`src/rtl/m_load_unit.sv`:
```
// Memory-stage load unit: word-aligned read via req/ack, then byte/half/word extract and sign/zero-extend.
// Latency: load at cycle 0, mem_req from cycle 1, RData_valid one cycle after mem_ack (min 3 cycles).
// Backpressure: stall held from the accepting IDLE cycle until the ack cycle; memory may hold off ack indefinitely.
//
// Ports:
//   clk, reset            - clock and synchronous active-high reset
//   req_valid, Instr, Addr - M-stage instruction and effective byte address
//   mem_req, mem_addr     - word-aligned read request to data memory
//   mem_rdata, mem_ack    - read data, valid only in the ack cycle
//   stall                 - freezes F/D/E/M while a load is outstanding
//   RData, RData_valid    - extended load result and its one-cycle strobe
//   AdEL                  - one-cycle misaligned-load strobe
module m_load_unit (
    input  logic        clk,
    input  logic        reset,
    input  logic        req_valid,
    input  logic [31:0] Instr,
    input  logic [31:0] Addr,
    output logic        mem_req,
    output logic [31:0] mem_addr,
    input  logic [31:0] mem_rdata,
    input  logic        mem_ack,
    output logic        stall,
    output logic [31:0] RData,
    output logic        RData_valid,
    output logic        AdEL
);

    localparam logic [5:0] OP_LW  = 6'b100011;
    localparam logic [5:0] OP_LB  = 6'b100000;
    localparam logic [5:0] OP_LBU = 6'b100100;
    localparam logic [5:0] OP_LH  = 6'b100001;
    localparam logic [5:0] OP_LHU = 6'b100101;

    typedef enum logic [1:0] {
        IDLE = 2'd0,
        REQ  = 2'd1,
        DONE = 2'd2
    } state_t;

    state_t      state_q, state_d;
    logic [5:0]  op_q, op_d;
    logic [1:0]  off_q, off_d;
    logic [31:0] mem_addr_q, mem_addr_d;
    logic [31:0] rdata_q, rdata_d;

    logic [5:0]  opcode;
    logic        is_load;
    logic        misaligned;
    logic        accept;
    logic [7:0]  sel_byte;
    logic [15:0] sel_half;
    logic [31:0] ext_data;

    // Only the opcode field matters here; the rest of the instruction is unused.
    logic        unused_instr;
    assign unused_instr = ^Instr[25:0];

    assign opcode = Instr[31:26];

    always_comb begin
        is_load = 1'b0;
        case (opcode)
            OP_LW, OP_LB, OP_LBU, OP_LH, OP_LHU: is_load = req_valid;
            default:                             is_load = 1'b0;
        endcase
    end

    always_comb begin
        misaligned = 1'b0;
        case (opcode)
            OP_LW:          misaligned = (Addr[1:0] != 2'b00);
            OP_LH, OP_LHU:  misaligned = Addr[0];
            default:        misaligned = 1'b0;
        endcase
    end

    // A new load is only looked at in IDLE; in DONE req_valid still shows
    // the instruction just serviced and must not be re-issued.
    assign accept = (state_q == IDLE) && is_load && !misaligned && !reset;

    // Extraction uses the offset latched at accept time, not the live Addr.
    always_comb begin
        sel_byte = mem_rdata[7:0];
        case (off_q)
            2'd0:    sel_byte = mem_rdata[7:0];
            2'd1:    sel_byte = mem_rdata[15:8];
            2'd2:    sel_byte = mem_rdata[23:16];
            default: sel_byte = mem_rdata[31:24];
        endcase
        sel_half = off_q[1] ? mem_rdata[31:16] : mem_rdata[15:0];
    end

    always_comb begin
        ext_data = mem_rdata;
        case (op_q)
            OP_LB:   ext_data = {{24{sel_byte[7]}}, sel_byte};
            OP_LBU:  ext_data = {24'h0, sel_byte};
            OP_LH:   ext_data = {{16{sel_half[15]}}, sel_half};
            OP_LHU:  ext_data = {16'h0, sel_half};
            default: ext_data = mem_rdata;
        endcase
    end

    always_comb begin
        state_d    = state_q;
        op_d       = op_q;
        off_d      = off_q;
        mem_addr_d = mem_addr_q;
        rdata_d    = rdata_q;
        case (state_q)
            IDLE: begin
                if (accept) begin
                    op_d       = opcode;
                    off_d      = Addr[1:0];
                    mem_addr_d = {Addr[31:2], 2'b00};
                    state_d    = REQ;
                end
            end
            REQ: begin
                // No timeout: memory latency is unbounded by design.
                if (mem_ack) begin
                    rdata_d = ext_data;
                    state_d = DONE;
                end
            end
            DONE: begin
                state_d = IDLE;
            end
            default: begin
                state_d = IDLE;
            end
        endcase
    end

    always_ff @(posedge clk) begin
        if (reset) begin
            state_q    <= IDLE;
            op_q       <= 6'h0;
            off_q      <= 2'b00;
            mem_addr_q <= 32'h0;
            rdata_q    <= 32'h0;
        end else begin
            state_q    <= state_d;
            op_q       <= op_d;
            off_q      <= off_d;
            mem_addr_q <= mem_addr_d;
            rdata_q    <= rdata_d;
        end
    end

    assign mem_req     = (state_q == REQ);
    assign mem_addr    = mem_addr_q;
    assign RData       = rdata_q;
    assign RData_valid = (state_q == DONE);
    // Stall must rise in the accepting cycle itself so M holds the load.
    assign stall       = accept || (state_q == REQ);
    assign AdEL        = (state_q == IDLE) && is_load && misaligned && !reset;

endmodule

```
`config.mk`:
```
export PLATFORM = ihp-sg13g2
export DESIGN_NAME = m_load_unit
export DESIGN_NICKNAME = d
export VERILOG_FILES = /design/src/rtl/m_load_unit.sv
export SDC_FILE = /design/constraint.sdc
export NUM_CORES = 1
export LEC_CHECK = 0
export BUFFER_PORTS_ARGS = -buffer_cell sg13g2_buf_2
export CAP_MARGIN = 20
export CELL_PAD_IN_SITES_DETAIL_PLACEMENT = 0
export CELL_PAD_IN_SITES_GLOBAL_PLACEMENT = 2
export CORE_AREA = 25 25 146 209
export DETAILED_ROUTE_END_ITERATION = 8
export DIE_AREA = 0 0 171 234
export GPL_TIMING_DRIVEN = 0
export PLACE_DENSITY_LB_ADDON = 0.08
export SETUP_SLACK_MARGIN = 0.3
export SKIP_LAST_GASP = 1
export SYNTH_ARGS = -nofsm -noshare
export SYNTH_HDL_FRONTEND = slang
export SYNTH_SLANG_ARGS = --single-unit
```
`constraint.sdc`:
```
create_clock -name clk -period 1.5 [get_ports clk]
set_clock_uncertainty 0.2 [all_clocks]
set_input_delay 0.075 -clock clk [delete_from_list [all_inputs] [get_ports clk]]
set_output_delay 0.075 -clock clk [all_outputs]
set_load 0.05 [all_outputs]
```
==> metrics, run 1 <==
most common cell after layout, fill and taps aside=buf_2; share of layout cells above drive strength 1=41.7%; Initial Utilization=30.3%; CP peak stage delay=180 ps; Final Util=56.8%; Leak=708 nW; pwr/cell area=428 mW/mm²; Final ANT Viol Nets=0; sequential area share after synthesis=53.2%; Max Cap Viol=0; VDD IR max=5.18 mV; TritonRoute pass-1 iters=4; Distinct cells, synth=29; Tmin final=1510 ps; DR vias/cell=5.20; fin cells=774; Sequential Area=0.00353 mm²; critical-path maximum fanout=2; max-fanout violation count=1; Tapcell Cnt=0; Syn Area/Cell=16.7 µm²; area leader, netlist=dfrbpq_1; final hold vios=0; Post-Syn Instances=396; outcome=finished with violations; crit path max-delay cell type=dfrbpq_2; Root Buffer=buf_8; Slew Viols, Final=0; Avg WL per Cell=28.3 µm; most frequent cells in the layout=buf_2, tiehi, dfrbpq_1, dlygate4sd3_1, nand2_2; FF-to-FF End=mem_addr[20]; RSZ-0062 raised after global routing=yes; GP Congestion=0.548; hold endpoint=op_q[4]; Layout area overhead=87.4%; required time of the critical path=1220 ps; worst r2r src=state_q[0]; Synth Cell Area=0.00663 mm²; Num Clock Sinks=72; Final HPWL DP=16700 µm; Synth Register Bits=72; Worst-Skew Late Latency=290 ps; WL final=21900 µm; initial antenna violation count=0; # fillers=1187; worst slew pin tran=263 ps; CTS tree=built; Tightest Hold Check Type=input port to register; post-synth top area share=53.2%; Rel. slew slack=89.5%; largest net degree at the start of global routing=17; top_reg_cell synth=dfrbpq_1; hold depth=4; vias in the first global route=4304; failing checks=max-fanout violations, negative setup slack; setup TNS=-82.8 ps; Clock Tree Buf Depth=2; drc violations=0; GRT Resource Usage Total=7.49%; multi-input logic area=0.00295 mm²; I/O pins=168; port bufs=138; Die Ht=234 µm; first-pass GRT wire length=32000 µm; post-route clock period utilization=101%; YS warnings=1; via count=4025; clock transition at the registers of the reported paths=30 ps; DRT iter0 DRCs=252; critical path startpoint=state_q[0]; chip width=171 µm; die area=0.0400 mm²; R2R cell count=11; critical path launch point type=register; Max Fclk=0.660 GHz; WS Path Type=register to output port; # setup viols final=13; CP cell instances=or2_1, nor4_2, nand3_1, buf_2, buf_8, nand2b_1, buf_8; Hold Crit Start=reset; Reg2Reg Setup Slack=-10 ps; grt total ovfl=0; core area=0.0219 mm²; number of H-tree levels=4; # nets final=868; Top cell by count, worst path=buf_8; Worst setup EP type=output port; num rows=48; Ant. Diodes=0; CTS Buf Count=17; Placed Cells=635; Synth area leaders=dfrbpq_1, nand2_1, a221oi_1, a21oi_1, inv_1; critical path arrival=1240 ps; Worst Setup Slack, final=-14.1 ps
worst max-delay path by stage:
stage,to,slack (ps)
2_1_floorplan,RData[21],240
4_1_cts,stall,-70
5_1_grt,stall,-130
6_report,stall,-10
3_5_place_dp,mem_addr[19],-440
3_3_place_gp,mem_addr[12],100
Yosys cell counts, drive strengths merged, types with 2 or more instances:
library cell,n
a22oi,14
and2,3
nor3,2
mux4,2
o21ai,10
nor2b,5
buf,33
a21oi,39
nor4,3
nor2,8
and3,4
nand2,97
dfrbpq,72
nand2b,19
a221oi,39
mux2,6
inv,34
kinds of logic after synthesis:
logic type	Yosys count	share of synthesized area, %
simple gates	144	17.8
flops	72	53.2
compound gates	103	17.8
buf+inv	67	8.19
mux	8	2.79
other cells	2	0.219
power breakdown:
part	total, mW	switching [mW]	internal [mW]
Combinational	0.400	0.179	0.220
Sequential	2.62	0.00435	2.62
Clock	2.29	0.684	1.61
Total	5.31	0.867	4.45
final cells by class:
cell class	count	area share [%]
clock buffers	17	6.03
plain buffers	33	4.86
repair buffers	281	30.7
clock inverters	8	0.351
tie cells	74	4.32
inverters	34	1.50
multi-input cells	255	23.7
flip-flops and latches	72	28.4
critical path: cells and delay by family, from the launching register on:
kind,cells,cell delay [ps]
simple gates,4,470
flops,1,180
buf+inv,3,290
flip-flops by register name, indices dropped and copies added, names as in the netlist:
name,count
RData,32
mem_addr,30
op_q,6
off_q,2
state_q,2
through the flow:
step | instance area (µm²) | total power [mW] | worst slack, ps | hold WS, ps
3_3_place_gp | 8440 | 2.87 | 100 | 46.0
2_1_floorplan | 7190 | 2.75 | 244 | -19.2
6_report | 12400 | 5.31 | -14.1 | 45.4
5_1_grt | 12400 | 5.48 | -129 | 67.5
4_1_cts | 11800 | 5.35 | -73.4 | -25.3
3_5_place_dp | 8650 | 2.88 | -443 | 49.9
per-layer routing:
| metal | GRT usage (%) | share of wire (%) | wire length [µm] |
|---|---|---|---|
| Metal2 | 20.0 | 54 | 11800 |
| Metal3 | 10.6 | 40 | 8790 |
| Metal4 | 0.335 | 6.0 | 1330 |
| Metal5 | 0 | 0 | 0 |
timing repair:
item	in CTS	in global routing
gates resized for setup	139	77
setup endpoints to repair	73	74
hold endpoints to repair	69	0
hold buffers	69	0
setup buffers	33	12
pin swaps	61	40
No activity file was read; power rests on OpenSTA's default activity.
==> inputs of run 2 (changes only) <==
--- a/config.mk
+++ b/config.mk
@@ -12,7 +12,7 @@
 export CORE_AREA = 25 25 146 209
 export DETAILED_ROUTE_END_ITERATION = 8
 export DIE_AREA = 0 0 171 234
-export GPL_TIMING_DRIVEN = 0
+export GPL_TIMING_DRIVEN = 1
 export PLACE_DENSITY_LB_ADDON = 0.08
 export SETUP_SLACK_MARGIN = 0.3
 export SKIP_LAST_GASP = 1
==> run 2 against run 1 <==
Compared with the run above:
- the run still ends with max-fanout violations, negative setup slack unresolved
- hold slack worse by 44 ps
- utilization down 3.5 points
- maximum frequency up 0.92%
- clock power about the same
- largest power group unchanged
- combinational power is 5.3% lower
- critical path depth is 2 higher
==> metrics, run 2 (synthesized netlist as in run 1, its figures left out) <==
fin cells=762; port bufs=139; GP Congestion=0.544; most frequent cells in the layout=buf_2, tiehi, dlygate4sd3_1, dfrbpq_1, nand2_1; GRT Resource Usage Total=7.08%; critical path arrival=1460 ps; Tightest Hold Check Type=input port to register; TritonRoute pass-1 iters=4; drc violations=0; Worst-Skew Late Latency=290 ps; final hold vios=0; core area=0.0219 mm²; Avg WL per Cell=27.5 µm; critical path launch point type=register; RSZ-0062 raised after global routing=yes; number of H-tree levels=4; required time of the critical path=1460 ps; CTS Buf Count=17; grt total ovfl=0; Layout area overhead=76.0%; failing checks=max-fanout violations, negative setup slack; chip width=171 µm; largest net degree at the start of global routing=17; Leak=725 nW; most common cell after layout, fill and taps aside=buf_2; Num Clock Sinks=72; DRT Metal2 WL=12100 µm; outcome=finished with violations; CP peak stage delay=180 ps; Initial Utilization=30.3%; Max Cap Viol=0; crit path max-delay cell type=dfrbpq_2; I/O pins=168; CTS tree=built; Bufs and invs on worst path=5; clock transition at the registers of the reported paths=30 ps; Max Fclk=0.667 GHz; Tmin final=1500 ps; Metal3 WL=8110 µm; Total Power=5.31 mW; # nets final=856; Worst Setup Slack, final=-0.287 ps; WL Metal4=777 µm; Final HPWL DP=15700 µm; VDD IR max=5.75 mV; worst slew pin tran=237 ps; hold slack=1.18 ps; initial antenna violation count=0; max-fanout violation count=1; Final ANT Viol Nets=0; num rows=48; Placed Cells=628; CP delay by family, top=simple AND/OR/NAND/NOR gates; Ant. Diodes=0; Top cell by count, worst path=buf_1; post-route clock period utilization=100%; Clock Tree Buf Depth=2; Die Ht=234 µm; pwr/cell area=455 mW/mm²; DR vias/cell=5.14; DRT iter0 DRCs=156; WS Path Type=register to register; share of layout cells above drive strength 1=36.7%; die area=0.0400 mm²; # setup viols final=1; via count=3919; first-pass GRT wire length=30400 µm; CP cell instances=or2_1, nor4_2, nand3_1, buf_1, buf_1, buf_1, buf_2, buf_8, a221oi_1; Largest register FFs=32; worst slack, placed=61.5 ps; Slew Viols, Final=0; Root Buffer=buf_8; WL final=21000 µm; Tapcell Cnt=0; setup TNS=-0.287 ps; critical-path maximum fanout=6; vias in the first global route=4100; Worst setup EP type=register; Rel. slew slack=90.5%
run 2: worst register-to-register path, stage delays in order, from the launching register on:
cell and delay, ps:
dfrbpq_2 180, or2_1 110, nor4_2 180, nand3_1 180
buf_1 110, buf_1 70, buf_1 60, buf_2 80
buf_8 80, a221oi_1 120
run 2: final timing paths:
| path | startpoint | slack, ps | endpoint | cells past startpoint |
|---|---|---|---|---|
| max | state_q[0] | -0.3 | op_q[0] | 9 |
| max reg2reg | state_q[0] | -0.3 | op_q[0] | 9 |
| min | reset | 1 | mem_addr[3] | 4 |
| min reg2reg | RData[5] | 90 | RData[5] | 2 |
run 2: per-stage QoR:
stage | instance area (µm²) | utilization, %
4_1_cts | 11200 | 51.5
3_3_place_gp | 8530 | 39.0
3_5_place_dp | 8530 | 39.0
5_1_grt | 11700 | 53.4
6_report | 11700 | 53.4
2_1_floorplan | 7190 | -
run 2: per-layer routing:
metal	global-route usage, %	vias to the layer above	share of wire, %
Metal1	-	2085	-
Metal4	0.212	2	3.7
Metal3	9.77	84	39
Metal2	19.3	1748	58
Metal5	0	-	0.0095
run 2: timing repair:
item / in CTS / in global routing
pin swaps: 49 / 32
gates cloned: 0 / 0
setup endpoints to repair: 73 / 73
resized for setup: 95 / 42
endpoints found under the hold margin: 69 / 1
setup buffers: 29 / 9
hold buffers: 69 / 2
run 2: final cells by class:
type / count / area (µm²)
Sequential cell: 72 / 3540
Clock buffer: 17 / 749
Tie cell: 74 / 537
Multi-Input combinational cell: 255 / 2830
Clock inverter: 8 / 43.5
Fill cell: 1280 / 10200
Inverter: 34 / 187
Timing Repair Buffer: 302 / 3780
run 2: where the power goes:
part	switching, mW	total (mW)	internal, mW
Combinational	0.172	0.379	0.207
Clock	0.697	2.31	1.61
Sequential	0.00405	2.62	2.62
